==> src/rtl/pwm_duty_ramp_if.sv <==
// CPU output-port bus and PWM-facing duty outputs of the duty ramp block.
// The CPU side drives the port write; the ramp block drives DUTY/BUSY/DONE.
interface pwm_duty_ramp_if;
  logic [7:0] PORT_ID;
  logic [7:0] OUT_PORT;
  logic       IO_STRB;
  logic [7:0] DUTY;
  logic       BUSY;
  logic       DONE;

  modport master (
    output PORT_ID, OUT_PORT, IO_STRB,
    input  DUTY, BUSY, DONE
  );

  modport slave (
    input  PORT_ID, OUT_PORT, IO_STRB,
    output DUTY, BUSY, DONE
  );
endinterface

==> src/rtl/pwm_duty_ramp.sv <==
// Duty-cycle source for the 8-bit PWM. CPU port writes set a target and a
// config byte; DUTY slews toward the target one step per prescaler tick,
// or jumps straight to it when IMMEDIATE is set.
//
// state | meaning
// ------+-----------------------------------------------
// IDLE  | DUTY equals TARGET, or immediate mode active
// UP    | ramping DUTY upward toward TARGET
// DOWN  | ramping DUTY downward toward TARGET
module pwm_duty_ramp #(
  parameter logic [7:0] TARGET_ADDR = 8'h42,
  parameter logic [7:0] CFG_ADDR    = 8'h43,
  parameter int         PRESCALE    = 256
) (
  input  logic             CLK,
  input  logic             RST,
  pwm_duty_ramp_if.slave   bus
);

  localparam logic [1:0] IDLE = 2'b00;
  localparam logic [1:0] UP   = 2'b01;
  localparam logic [1:0] DOWN = 2'b10;

  localparam logic [15:0] PRESC_LAST = 16'(PRESCALE - 1);

  logic [15:0] presc;
  logic        tick;

  logic [7:0]  target;
  logic        cfg_imm;
  logic [2:0]  cfg_rsvd_unused;
  logic [3:0]  cfg_step;

  logic [1:0]  state, state_nxt;
  logic [7:0]  duty, duty_nxt;
  logic        done_q, done_nxt;

  logic [7:0]  step;
  logic [8:0]  up_diff, dn_diff;

  assign tick = (presc == PRESC_LAST);

  // Free-running prescaler; tick marks the last count of each period.
  always_ff @(posedge CLK) begin
    if (RST)       presc <= '0;
    else if (tick) presc <= '0;
    else           presc <= presc + 16'd1;
  end

  // CPU port write decode into the target and config registers.
  always_ff @(posedge CLK) begin
    if (RST) begin
      target          <= 8'h00;
      cfg_imm         <= 1'b0;
      cfg_rsvd_unused <= 3'b000;
      cfg_step        <= 4'h1;
    end else if (bus.IO_STRB) begin
      if (bus.PORT_ID == TARGET_ADDR) target <= bus.OUT_PORT;
      if (bus.PORT_ID == CFG_ADDR) begin
        cfg_imm         <= bus.OUT_PORT[7];
        cfg_rsvd_unused <= bus.OUT_PORT[6:4];
        cfg_step        <= bus.OUT_PORT[3:0];
      end
    end
  end

  // A zero step would stall the ramp forever, so it is promoted to 1.
  assign step    = {4'd0, (cfg_step == 4'd0) ? 4'd1 : cfg_step};
  assign up_diff = {1'b0, target} - {1'b0, duty};
  assign dn_diff = {1'b0, duty} - {1'b0, target};

  // Next-state and next-duty: saturate at TARGET, reverse on a target rewrite.
  always_comb begin
    state_nxt = state;
    duty_nxt  = duty;
    done_nxt  = 1'b0;
    if (cfg_imm) begin
      state_nxt = IDLE;
      duty_nxt  = target;
    end else begin
      case (state)
        IDLE: begin
          if (target > duty)      state_nxt = UP;
          else if (target < duty) state_nxt = DOWN;
        end
        UP: begin
          if (target == duty)     state_nxt = IDLE;
          else if (target < duty) state_nxt = DOWN;
          else if (tick) begin
            if (up_diff <= {1'b0, step}) begin
              duty_nxt  = target;
              state_nxt = IDLE;
              done_nxt  = 1'b1;
            end else begin
              duty_nxt = duty + step;
            end
          end
        end
        DOWN: begin
          if (target == duty)     state_nxt = IDLE;
          else if (target > duty) state_nxt = UP;
          else if (tick) begin
            if (dn_diff <= {1'b0, step}) begin
              duty_nxt  = target;
              state_nxt = IDLE;
              done_nxt  = 1'b1;
            end else begin
              duty_nxt = duty - step;
            end
          end
        end
        default: state_nxt = IDLE;
      endcase
    end
  end

  // Ramp state, duty and done pulse registers.
  always_ff @(posedge CLK) begin
    if (RST) begin
      state  <= IDLE;
      duty   <= 8'h00;
      done_q <= 1'b0;
    end else begin
      state  <= state_nxt;
      duty   <= duty_nxt;
      done_q <= done_nxt;
    end
  end

  assign bus.DUTY = duty;
  assign bus.BUSY = (state != IDLE);
  assign bus.DONE = done_q;

endmodule

==> src/flat_wrapper.sv <==
// flat-port wrapper written by rule: the top's interface ports become plain ports
module pwm_duty_ramp_flat 
#(
  parameter logic [7:0] TARGET_ADDR = 8'h42,
  parameter logic [7:0] CFG_ADDR    = 8'h43,
  parameter int         PRESCALE    = 256
)
  (CLK, RST, bus_PORT_ID, bus_OUT_PORT, bus_IO_STRB, bus_DUTY, bus_BUSY, bus_DONE);
  pwm_duty_ramp_if bus_i ();
  input  logic CLK;
  input  logic RST;
  input wire logic [$bits(bus_i.PORT_ID)-1:0] bus_PORT_ID;
  input wire logic [$bits(bus_i.OUT_PORT)-1:0] bus_OUT_PORT;
  input wire logic [$bits(bus_i.IO_STRB)-1:0] bus_IO_STRB;
  output wire logic [$bits(bus_i.DUTY)-1:0] bus_DUTY;
  output wire logic [$bits(bus_i.BUSY)-1:0] bus_BUSY;
  output wire logic [$bits(bus_i.DONE)-1:0] bus_DONE;
  assign bus_i.PORT_ID = bus_PORT_ID;
  assign bus_i.OUT_PORT = bus_OUT_PORT;
  assign bus_i.IO_STRB = bus_IO_STRB;
  assign bus_DUTY = bus_i.DUTY;
  assign bus_BUSY = bus_i.BUSY;
  assign bus_DONE = bus_i.DONE;
  pwm_duty_ramp #(.TARGET_ADDR(TARGET_ADDR), .CFG_ADDR(CFG_ADDR), .PRESCALE(PRESCALE)) u_core (.CLK(CLK), .RST(RST), .bus(bus_i));
endmodule
==> config.mk <==
export PLATFORM = ihp-sg13g2
export DESIGN_NAME = pwm_duty_ramp_flat
export DESIGN_NICKNAME = d
export VERILOG_FILES = /design/src/rtl/pwm_duty_ramp_if.sv /design/src/rtl/pwm_duty_ramp.sv /design/src/flat_wrapper.sv
export SDC_FILE = /design/constraint.sdc
export NUM_CORES = 1
export LEC_CHECK = 0
export ABC_CLOCK_PERIOD_IN_PS = 1700
export BUFFER_PORTS_ARGS = -buffer_cell sg13g2_buf_2
export CAP_MARGIN = 30
export CORE_MARGIN = 25
export CORE_UTILIZATION = 30
export CTS_CLUSTER_DIAMETER = 40
export DETAILED_ROUTE_END_ITERATION = 10
export GPL_TIMING_DRIVEN = 0
export RECOVER_POWER = 25
export SLEW_MARGIN = 20
export SYNTH_ARGS = -nofsm -noshare
export SYNTH_HDL_FRONTEND = slang
export SYNTH_SLANG_ARGS = --single-unit
==> constraint.sdc <==
create_clock -name CLK -period 1.7 [get_ports CLK]
set_input_delay 0.34 -clock CLK [delete_from_list [all_inputs] [get_ports CLK]]
set_output_delay 0.34 -clock CLK [all_outputs]
set_load 0.05 [all_outputs]
# Yosys cells after proc, flatten, opt, wreduce, memory -nomap -nowiden
# Cells that the tools add are included.
[classes] eq_ne=17 muxes=31 reduce_logical=10 order_cmp=4 add_sub_neg=5
[op_table] op="$mux W8" count=9
[op_table] op="$mux W2" count=10
[op_table] op="$le A9 B4 Y1" count=2
[op_table] op="$sub A8 B8 Y9" count=2
[op_table] op="$add A16 B1 Y16 const B" count=1
[op_table] op="$eq A16 B8 Y1 const B" count=1
[op_table] op="$eq A8 B7 Y1 const B" count=2
[op_table] op="$ne A4 B1 Y1 const B" count=4
[op_table] op="$pmux W8 S2" count=1
[op_table] op="$ne A3 B2 Y1 const B" count=4
[op_table] op="$ne A3 B1 Y1 const B" count=3
[op_table] op="$add A8 B4 Y8" count=1
[op_table] op="$eq A8 B8 Y1" count=1
[op_table] op="$gt A8 B8 Y1" count=1
[op_table] op="$lt A8 B8 Y1" count=1
[op_table] op="$mux W1" count=8
[op_table] op="$sub A8 B4 Y8" count=1
[op_table] op="$reduce_and A7 Y1" count=1
[op_table] op="$pmux W2 S3" count=1
[op_table] op="$reduce_and A5 Y1" count=1
[op_table] op="$logic_not A4 Y1" count=1
[op_table] op="$mux W4" count=1
[op_table] op="$reduce_and A2 Y1" count=2
[op_table] op="$reduce_or A2 Y1" count=2
[op_table] op="other kinds (6)" count=6
[totals] regBits=40 wordCells=74 in_bits=19

# Logic depth before layout (Yosys ltp)
# Gate-level depths: netlist (run 1).
[depth] word_depth=9 ltp_mapped=14 ltp_nobuf=10

# Least setup slack after synthesis (run 1)
# OpenSTA, ideal clock, no wires.
[synth_path] path_type="reg2reg" from="register u_core.duty[0], in the netlist u_core.bus.DUTY[0]" to="register u_core.duty[6], in the netlist u_core.bus.DUTY[6]" arrival_time_ns=1.834 path_stages_with_launch=13 path_slack_ns=-0.269 path_buffers=2 setup_time_ns=0.135 t_required_ns=1.565 cell_sequence="dfrbpq_1 > buf_8 > nor2b_2 > a221oi_1 > o21ai_1 > and3_1 > a221oi_1 > nor4_2 > or2_1 > buf_8 > nand2b_2 > o21ai_1 > nor4_2"
[synth_via] elab_chain_len=8 word_cells_on_any_way=24 classes_between="4 x add/sub; 4 x order compare; 5 x eq/ne; 10 x mux; 1 x reduce/logical"
[synth_rtl] element="from (decl)" line_no="pwm_duty_ramp.sv:35" source="logic [7:0] duty, duty_nxt;"
[synth_rtl] element="from (signal assigned)" line_no="pwm_duty_ramp.sv:125" source="duty <= duty_nxt;"
[synth_rtl] element="$sub A8 B8 Y9, on equally long branches" line_no="pwm_duty_ramp.sv:70, pwm_duty_ramp.sv:69"
[synth_rtl] element="$le A9 B4 Y1, on equally long branches" line_no="pwm_duty_ramp.sv:103, pwm_duty_ramp.sv:90"
[synth_rtl] element="$mux W8, on equally long branches" line_no="pwm_duty_ramp.sv:103, pwm_duty_ramp.sv:90"
[synth_rtl] element="$mux W8, on equally long branches" line_no="pwm_duty_ramp.sv:102, pwm_duty_ramp.sv:89"
[synth_rtl] element="$mux W8, on equally long branches" line_no="pwm_duty_ramp.sv:101, pwm_duty_ramp.sv:88"
[synth_rtl] element="$mux W8, on equally long branches" line_no="pwm_duty_ramp.sv:100, pwm_duty_ramp.sv:87"
[synth_rtl] element="$pmux W8 S2" line_no="pwm_duty_ramp.sv:81" source="case (state)"
[synth_rtl] element="$mux W8" line_no="pwm_duty_ramp.sv:77" source="if (cfg_imm) begin"
# Parallel ways exist; a longest one is shown, timed or not. The select of a mux whose other input is x is not followed.
# A chain may end at the register's enable or synchronous reset.

# Worst setup path after layout (run 1)
[layout_path] from="register u_core.target[2]" to="register u_core.duty[6], in the netlist u_core.bus.DUTY[6]"
[layout_via] elab_chain_len=8 word_cells_on_any_way=22 classes_between="2 x add/sub; 4 x order compare; 5 x eq/ne; 10 x mux; 1 x reduce/logical"
[layout_rtl] element="from (decl)" line_no="pwm_duty_ramp.sv:29" source="logic [7:0] target;"
[layout_rtl] element="from (signal assigned)" line_no="pwm_duty_ramp.sv:58" source="if (bus.PORT_ID == TARGET_ADDR) target <= bus.OUT_PORT;"
[layout_rtl] element="$sub A8 B8 Y9, on equally long branches" line_no="pwm_duty_ramp.sv:70, pwm_duty_ramp.sv:69"
[layout_rtl] element="$le A9 B4 Y1, on equally long branches" line_no="pwm_duty_ramp.sv:103, pwm_duty_ramp.sv:90"
[layout_rtl] element="$mux W8, on equally long branches" line_no="pwm_duty_ramp.sv:103, pwm_duty_ramp.sv:90"
[layout_rtl] element="$mux W8, on equally long branches" line_no="pwm_duty_ramp.sv:102, pwm_duty_ramp.sv:89"
[layout_rtl] element="$mux W8, on equally long branches" line_no="pwm_duty_ramp.sv:101, pwm_duty_ramp.sv:88"
[layout_rtl] element="$mux W8, on equally long branches" line_no="pwm_duty_ramp.sv:100, pwm_duty_ramp.sv:87"
[layout_rtl] element="$pmux W8 S2" line_no="pwm_duty_ramp.sv:81"
[layout_rtl] element="$mux W8" line_no="pwm_duty_ramp.sv:77"
# Parallel ways exist; a longest one is shown, timed or not. The select of a mux whose other input is x is not followed.

==> flow_summary.ini, run 1 <==
[drt]
metal4_length_um = 1140
dr.pass1.iters = 4
final_antenna_net_count = 0
wl_per_cell_um = 23.4
routed_wl_um = 14400
via_per_inst = 6.01
route.detailed.drc = 0
metal3_length_um = 6070
vias = 3697
first_iter_violations = 326
wl_metal2_um = 7180

[synth]
synth_warnings = 1
synth.area.top_cells = dfrbpq_1 31%, nor2_1 6.2%, xnor2_1 5.1%
yosys.area.top_type_share_pct = 31.5
synth_seq_cells = 40
synthFlopType = dfrbpq_1
netlist_area_um2 = 6230
seq_area_frac_synth_pct = 31.5
syn_area_per_cell_um2 = 13.2
synth_cells = 473
synth_cell_types = 35
synth_top_cell_by_area = dfrbpq_1

[sta]
fanout_violations = 0
period_needed_ns = 2.00
slew_headroom_pct = 88.4
tightest_slew_ns = 0.291
fmax_ghz = 0.500
fin_skew_ns = 0.00346
finalCritPeriodShare_pct = 118
fin_tns_setup_ns = -2.53
hold_viol = 0
rsz0062_at_grt = yes
setup_viol = 11
finalMaxSlewViolations = 0
finalWorstSetupSlack_ns = -0.301

[floorplan]
die_h_um = 194
num_rows = 37
core_area_um2 = 20100
ioPinCount = 29
start_util_pct = 31.0
die_area_um2 = 37700
nWellTaps = 0
die_w_um = 194

[pwr]
power.density_nw_per_um2 = 269
vdd_drop_max_mv = 6.48
p_leak_uw = 0.804
finalPower_uw = 2090

[grt]
antenna_found_initial = 0
track_usage_pct = 5.24
grt_max_degree = 9
grt_pass1_wl_um = 22800
grt_pass1_vias = 3605
overflow = 0

[place]
dp.cells = 555
place_area_um2 = 6900
portBuffers = 27
gp_congestion = 0.517
hpwlAfterDp_um = 10700
post-place-ws_ns = -0.543

[min_path]
min_to = u_core.presc[0]$_SDFF_PP0_
holdCritStartpoint = u_core.presc[0]$_SDFF_PP0_
whs_path_depth = 1
hp-class = reg -> reg

[clock_network]
cts_buffers = 9
clock_path_buffers = 2
cts_tree = built
cts_root_buffer = buf_8
clkSinkCount = 40
clk_latency_ns = 0.17
path_clk_slew_ns = 0.03
cts-htree-levels = 3

[critical_path]
ff2ff_setup_slack_ns = -0.30
r2r_end = u_core.bus.DUTY[6]$_SDFFE_PP0P_
r2r_start = u_core.target[2]$_SDFFE_PP0P_
cp-start-kind = flop
reg2reg_depth = 15
cp_max_fo = 7
cp.arrival_ns = 2.04
critPathCaptureType = flop
criticalPathCategory = reg -> reg
required_ns = 1.74
crit_path_start = u_core.target[2]$_SDFFE_PP0P_

[layout]
layout_common_cells = 83 x buf_1, 48 x nor2_1, 40 x tiehi
fillers = 1310
fin_cells = 615
antenna_cells = 0
area_growth_pct = 24.4
drive_above_1_share_pct = 18.5
final_nets = 629
stdcell_area_um2 = 7750
layout_commonest_cell = buf_1

[run]
maxCapViolCount = 0

[status]
run_status = finished with violations
violations = negative setup slack
==> layer usage <==
| metal | vias up | global-route usage [%] | share of wire (%) |
|---|---|---|---|
| Metal4 | 0 | 0.574 | 7.9 |
| Metal2 | 1639 | 13.3 | 50 |
| Metal5 | - | 0 | 0 |
| Metal1 | 1877 | - | - |
| Metal3 | 181 | 7.77 | 42 |
==> how the worst max path moves through the flow <==
stage,end
6_report,u_core.bus.DUTY[6]$_SDFFE_PP0P_
5_1_grt,u_core.bus.DUTY[0]$_SDFFE_PP0P_
4_1_cts,u_core.bus.DUTY[0]$_SDFFE_PP0P_
3_5_place_dp,u_core.bus.DUTY[2]$_SDFFE_PP0P_
3_3_place_gp,u_core.bus.DUTY[2]$_SDFFE_PP0P_
2_1_floorplan,u_core.bus.DUTY[0]$_SDFFE_PP0P_
==> cell usage after synthesis (all sizes together) (3+ instances only) <==
library cell	instances
a21o	6
a21oi	34
a221oi	15
a22oi	4
and2	6
and3	3
and4	4
buf	39
dfrbpq	40
inv	26
mux2	6
nand2	36
nand2b	25
nand3	22
nand4	7
nor2	56
nor2b	21
nor3	14
nor4	19
o21ai	35
or2	11
xnor2	22
xor2	17
==> cell type report <==
cell class	count	area [µm²]	area share (%)
Tie cell	40	290	3.74
Buffer	33	328	4.24
Sequential cell	40	1980	25.5
Clock buffer	16	263	3.39
Timing Repair Buffer	93	846	10.9
Multi-Input combinational cell	367	3890	50.2
Inverter	26	160	2.06
==> where the power goes <==
part	switching [µW]	internal, µW
sequential	3.14	1280
combinational	48.1	33.5
clock	288	435
==> per-stage QoR <==
stage	hold slack, ns	util, %
after floorplan	0.270	-
after global placement	0.288	33.8
after detailed placement	0.294	34.4
after CTS	0.302	37.9
after global routing	0.320	38.6
final	0.296	38.6
==> critical path: stages, from the launching register on <==
cell and delay, ns:
dfrbpq_1 0.19, buf_8 0.09, buf_1 0.08, nand2b_1 0.10, o21ai_1 0.10, o21ai_1 0.10
buf_2 0.10, buf_1 0.07, xnor2_1 0.09, a221oi_1 0.21, nor4_2 0.12, a22oi_1 0.15
nand2b_2 0.18, buf_1 0.11, nor2_2 0.04, nor4_2 0.14
==> state kept, by name (all words and copies together) (netlist names) <==
name	count
u_core.target	8
u_core.cfg_imm	1
u_core.cfg_step	4
u_core.presc	16
u_core.bus.DUTY	8
u_core.state	2
u_core.bus.DONE	1
==> cell families (layout without fill, tap and decap cells) <==
| kind of cell | count (synthesis) | in the layout | synth area share (%) |
|---|---|---|---|
| AOI/OAI and AO/OA | 94 | 94 | 15.6 |
| and+or+nand+nor | 228 | 228 | 33.5 |
| other | 1 | 40 | 0.116 |
| xor gates and xnor gates | 39 | 39 | 9.09 |
| muxes | 6 | 6 | 1.75 |
| DFF | 40 | 40 | 31.5 |
| buffers and inverters | 65 | 168 | 8.45 |
==> timing repair <==
item,4_1_cts,5_1_grt
gates resized for setup,45,17
pin swaps,35,26
hold buffers,0,0
gates cloned,0,0
setup buffers,29,22
setup endpoints to repair,20,20
No activity file was read; power rests on OpenSTA's default activity.
==> inputs of run 2 (changes only) <==
--- a/config.mk
+++ b/config.mk
@@ -8,8 +8,9 @@
 export ABC_CLOCK_PERIOD_IN_PS = 1700
 export BUFFER_PORTS_ARGS = -buffer_cell sg13g2_buf_2
 export CAP_MARGIN = 30
+export CORE_ASPECT_RATIO = 2
 export CORE_MARGIN = 25
-export CORE_UTILIZATION = 30
+export CORE_UTILIZATION = 40
 export CTS_CLUSTER_DIAMETER = 40
 export DETAILED_ROUTE_END_ITERATION = 10
 export GPL_TIMING_DRIVEN = 0
==> run 2 against run 1 <==
  * The run still ends with negative setup slack unresolved
  * Fmax fell by 11%
  * Hold slack hardly changed
  * Non-clock buffer count rose by 43
  * Global-route usage up 1.4 points
  * Die area shrank 17%
  * Critical path type unchanged
  * Largest cell class unchanged
==> flow_summary.ini, run 2 (same netlist as run 1, synthesis figures left out) <==
[critical_path]
crit_path_start = u_core.bus.DUTY[1]$_SDFFE_PP0P_
cp.arrival_ns = 2.30
r2r_start = u_core.bus.DUTY[1]$_SDFFE_PP0P_
criticalPathCategory = reg -> reg
crit_end = u_core.state[0]$_SDFFE_PP0P_
ff2ff_setup_slack_ns = -0.54
r2r_end = u_core.state[0]$_SDFFE_PP0P_
reg2reg_depth = 21
critPathCaptureType = flop
cp_max_fo = 5
required_ns = 1.76
cp-start-kind = flop

[pwr]
p_leak_uw = 0.479
power.density_nw_per_um2 = 251
vdd_drop_max_mv = 2.90

[sta]
hold_ws_ns = 0.296
hold_viol = 0
slew_headroom_pct = 88.8
fin_skew_ns = 0.00237
finalWorstSetupSlack_ns = -0.544
tightest_slew_ns = 0.281
finalCritPeriodShare_pct = 132
rsz0062_at_grt = yes
fmax_ghz = 0.446
setup_viol = 11
period_needed_ns = 2.24
fanout_violations = 0
finalMaxSlewViolations = 0

[layout]
fin_util_pct = 54.2
layout_commonest_cell = buf_1
regMostFlops = u_core.presc
final_nets = 672
area_growth_pct = 32.1
largest_reg_flops = 16
antenna_cells = 0
layout_common_cells = 112 x buf_1, 47 x nor2_1, 41 x buf_2
drive_above_1_share_pct = 19.3

[clock_network]
cts_buffers = 9
clk_latency_ns = 0.17
clkSinkCount = 40
cts_tree = built
path_clk_slew_ns = 0.03
cts-htree-levels = 3
cts_root_buffer = buf_8
clock_path_buffers = 2

[drt]
dr.pass1.iters = 5
routed_wl_um = 16000
route.detailed.drc = 0
first_iter_violations = 371
vias = 4076
final_antenna_net_count = 0
via_per_inst = 6.20
wl_per_cell_um = 24.3

[floorplan]
start_util_pct = 41.0
ioPinCount = 29
num_rows = 46
die_area_um2 = 31300
die_w_um = 138
core_area_um2 = 15200
nWellTaps = 0
die_h_um = 227

[place]
hpwlAfterDp_um = 11800
portBuffers = 27
gp_congestion = 0.527

[grt]
grt_pass1_vias = 3468
overflow = 0
track_usage_pct = 6.61
antenna_found_initial = 0
grt_pass1_wl_um = 23100
grt_max_degree = 9

[status]
run_status = finished with violations
violations = negative setup slack

[run]
maxCapViolCount = 0

[min_path]
hp-class = reg -> reg
[run 2: cell type report]
type / instances / area (µm²)
fill: 908 / 6960
multi-input combinational: 367 / 3870
sequential: 40 / 1980
timing repair buffer: 137 / 1300
buffer: 32 / 365
tie: 40 / 290
clock buffer: 15 / 256
inverter: 26 / 172
[run 2: power breakdown]
| part | internal (µW) | switching, µW |
|---|---|---|
| clock | 428 | 263 |
| combinational | 40.9 | 50.9 |
| sequential | 1280 | 3.30 |
| total | 1750 | 317 |
[run 2: stage by stage]
step / cells / cell area [µm²] / total power, µW / setup WS [ns] / TNS [ns]
final: 657 / 8230 / 2070 / -0.544 / -4.89
after global routing: 657 / 8230 / 2140 / -0.666 / -6.40
after CTS: 605 / 7660 / 2080 / -0.369 / -2.83
after detailed placement: 555 / 6900 / 1370 / -0.721 / -6.39
after global placement: 539 / 6780 / 1370 / -0.642 / -4.84
after floorplan: 512 / 6540 / 1340 / -0.153 / -0.948
[run 2: critical path, stage by stage (launching register included)]
cell and delay, ns:
dfrbpq_2 0.20, nand2b_1 0.11, a221oi_1 0.25, buf_1 0.14, o21ai_1 0.07, buf_2 0.11, or3_1 0.19, buf_8 0.10
buf_1 0.06, buf_1 0.06, buf_1 0.07, buf_1 0.07, buf_1 0.07, buf_1 0.06, buf_1 0.06, buf_1 0.07
buf_1 0.06, buf_1 0.06, buf_1 0.07, buf_1 0.08, nand2_1 0.05, and3_1 0.11
[run 2: what timing repair did]
action	in CTS	in global routing
gates resized for setup	52	35
gates cloned	0	0
setup buffers	44	63
setup endpoints to repair	20	20
pin swaps	28	29
hold buffers	0	0
endpoints found under the hold margin	0	0
[run 2: metal layers]
layer / vias up / track usage (%) / wire (µm)
Metal5: - / 0 / 29
Metal4: 6 / 1.36 / 2280
Metal3: 292 / 7.35 / 5090
Metal2: 1802 / 19.4 / 8560
Metal1: 1976 / - / -
[run 2: worst min path at each step]
| stage | end | depth (start not counted) | from |
|---|---|---|---|
| after floorplan | u_core.presc[0]$_SDFF_PP0_ | 1 | u_core.presc[0]$_SDFF_PP0_ |
| after global placement | u_core.presc[0]$_SDFF_PP0_ | 1 | u_core.presc[0]$_SDFF_PP0_ |
| after detailed placement | u_core.presc[0]$_SDFF_PP0_ | 1 | u_core.presc[0]$_SDFF_PP0_ |
| after CTS | u_core.presc[0]$_SDFF_PP0_ | 1 | u_core.presc[0]$_SDFF_PP0_ |
| after global routing | u_core.presc[0]$_SDFF_PP0_ | 1 | u_core.presc[0]$_SDFF_PP0_ |
| final | u_core.presc[0]$_SDFF_PP0_ | 1 | u_core.presc[0]$_SDFF_PP0_ |
==> inputs of run 3 (changes only) <==
--- a/config.mk
+++ b/config.mk
@@ -5,13 +5,15 @@
 export SDC_FILE = /design/constraint.sdc
 export NUM_CORES = 1
 export LEC_CHECK = 0
+export ABC_AREA = 1
 export ABC_CLOCK_PERIOD_IN_PS = 1700
 export BUFFER_PORTS_ARGS = -buffer_cell sg13g2_buf_2
 export CAP_MARGIN = 30
 export CORE_ASPECT_RATIO = 2
-export CORE_MARGIN = 25
+export CORE_MARGIN = 22
 export CORE_UTILIZATION = 40
 export CTS_CLUSTER_DIAMETER = 40
+export CTS_CLUSTER_SIZE = 6
 export DETAILED_ROUTE_END_ITERATION = 10
 export GPL_TIMING_DRIVEN = 0
 export RECOVER_POWER = 25
==> run 3 against run 2 <==
  * Sequential share of layout area increased by 2.7 points
  * Hold slack improved by 0.016 ns
  * Combinational power increased by 140%
  * Clock skew increased by 0.0015 ns
  * Die area decreased by 12%
  * Synthesized cell count decreased by 1.1%
  * Via count decreased by 12%
  * The run still ends with negative setup slack unresolved
  * Total power increased by 6.1%
  * Fmax increased by 30%
  * Largest cell class unchanged
  * Clock-buffer cell count decreased by 1
  * Critical path depth decreased by 5
  * Global-route usage increased by 0.24 points
==> flow_summary.ini, run 3 <==
[status]
run_status = finished with violations
violations = negative setup slack

[place]
post-place-ws_ns = -0.449
portBuffers = 28
dp.cells = 545
gp_congestion = 0.491
hpwlAfterDp_um = 10500

[grt]
antenna_found_initial = 0
grt_max_degree = 9
track_usage_pct = 6.85
overflow = 0
grt_pass1_wl_um = 20100
grt_pass1_vias = 3044

[synth]
synth_cell_types = 26
synth_cells = 468
yosys.area.top_type_share_pct = 34.2
synth_top_cell_by_area = dfrbpq_1
synth_seq_cells = 40
syn_area_per_cell_um2 = 12.2
netlist_area_um2 = 5730
seq_area_frac_synth_pct = 34.2
synth_common_cells = 94 x nand2_1, 51 x inv_1, 45 x nor2_1, 44 x nand3_1, 40 x dfrbpq_1
synthFlopType = dfrbpq_1
synth.area.top_cells = dfrbpq_1 34%, nand2_1 12%, nand3_1 7.0%
synthMostInstantiatedCell = nand2_1
synth_warnings = 1

[clock_network]
path_clk_slew_ns = 0.03
clkSinkCount = 40
clock_path_buffers = 2
cts_tree = built
cts-htree-levels = 3
clk_latency_ns = 0.17
cts_buffers = 9
cts_root_buffer = buf_8

[sta]
tightest_slew_ns = 0.268
slew_headroom_pct = 89.3
fanout_violations = 0
finalMaxSlewViolations = 0
fmax_ghz = 0.580
hold_viol = 0
period_needed_ns = 1.72
finalWorstSetupSlack_ns = -0.0234
fin_skew_ns = 0.00390
finalCritPeriodShare_pct = 101
setup_viol = 5
rsz0062_at_grt = yes

[layout]
layout_common_cells = 74 x buf_1, 62 x nand2_1, 57 x nand2_2
largest_reg_flops = 16
fillers = 878
layout_commonest_cell = buf_1
fin_cells = 622
final_nets = 638
antenna_cells = 0
area_growth_pct = 29.6
drive_above_1_share_pct = 29.4
regMostFlops = u_core.presc

[floorplan]
die_h_um = 213
nWellTaps = 0
die_w_um = 129
die_area_um2 = 27400
num_rows = 44
start_util_pct = 40.8
core_area_um2 = 14100
ioPinCount = 29

[drt]
wl_per_cell_um = 22.0
routed_wl_um = 13700
vias = 3572
final_antenna_net_count = 0
dr.pass1.iters = 8
via_per_inst = 5.74
route.detailed.drc = 0
first_iter_violations = 214

[critical_path]
critical-path-slowest-cell = dfrbpq_2
cpPeakStageDelay_ns = 0.20
critPathCaptureType = flop
cp-start-kind = flop
criticalPathCategory = reg -> reg
crit_chain = buf_1 > nand2_2 > buf_2 > nand2_2 > nand3_1 > nand2_2 > xnor2_1 > nand2_2 > buf_2 > nor3_2 > nand2_2 > buf_8 > nand2_2 > nand3_1 > nand3_1 > a21oi_1
cp.arrival_ns = 1.76
required_ns = 1.74
crit_top_cell = nand2_2
cp_max_fo = 5

[pwr]
power.density_nw_per_um2 = 295
p_leak_uw = 0.447
vdd_drop_max_mv = 7.64

[run]
maxCapViolCount = 0

[min_path]
hp-class = reg -> reg
[run 3: cell count changes after synthesis, moves of 12 or more]
| cell | delta |
|---|---|
| a221oi_1 | -15 |
| buf_1 | -18 |
| inv_1 | +25 |
| nand2_1 | +60 |
| nand2_2 | +23 |
| nand2b_1 | -12 |
| nand3_1 | +22 |
| nor2b_1 | -15 |
| o21ai_1 | -19 |
| xor2_1 | -14 |
[run 3: timing repair]
action                     CTS  global route
setup buffers               26            39
gates resized for setup     40            50
hold buffers                 0             0
cloned                       0             0
pin swaps                   25            37
setup endpoints to repair   11            20
[run 3: path summary, 6_finish.rpt]
path / start / endpoint / slack [ns] / cells after the start
min reg2reg: u_core.presc[6]$_SDFF_PP0_ / u_core.presc[6]$_SDFF_PP0_ / 0.31 / 2
max: u_core.bus.DUTY[2]$_SDFFE_PP0P_ / u_core.bus.DUTY[0]$_SDFFE_PP0P_ / -0.02 / 16
min: u_core.presc[6]$_SDFF_PP0_ / u_core.presc[6]$_SDFF_PP0_ / 0.31 / 2
max reg2reg: u_core.bus.DUTY[2]$_SDFFE_PP0P_ / u_core.bus.DUTY[0]$_SDFFE_PP0P_ / -0.02 / 16
[run 3: stage by stage]
step           power (µW)  instance area, µm²  hold WS (ns)  utilization (%)  setup TNS [ns]
6_report             2190                7430         0.312             52.9         -0.0762
5_1_grt              2270                7430         0.319             52.9           -1.02
4_1_cts              2190                6940         0.289             49.4        -0.00888
3_5_place_dp         1490                6350         0.280             45.2           -4.02
3_3_place_gp         1480                6270         0.268             44.7           -2.32
2_1_floorplan        1430                6020         0.258                -               0
[run 3: logic make-up after synthesis]
family,synth area share [%]
xor+xnor,6.58
simple gates,39.8
other cells,0.127
buf+inv,8.48
flops,34.2
compound gates,10.8
[run 3: final cells by class]
class	instances	area, µm²	area share (%)
Timing Repair Buffer	103	927	12.5
Tie cell	40	290	3.91
Buffer	11	136	1.83
Clock buffer	14	249	3.35
Inverter	57	334	4.50
Multi-Input combinational cell	357	3510	47.2
Sequential cell	40	1980	26.7
[run 3: routing by layer]
| metal | global-route usage (%) | routed length [µm] |
|---|---|---|
| Metal5 | 0 | 0 |
| Metal3 | 7.18 | 4090 |
| Metal4 | 0.616 | 1500 |
| Metal2 | 21.3 | 8120 |
[run 3: worst max-delay path, delay by kind of cell, from the launching register on]
family | cells | cell delay [ns]
compound gates | 1 | 0.07
xor+xnor | 1 | 0.10
buf+inv | 4 | 0.38
flops | 1 | 0.20
simple gates | 10 | 0.82
[run 3: power breakdown]
group | switching (µW) | internal, µW
combinational | 138 | 86.3
clock | 253 | 421
sequential | 5.43 | 1290
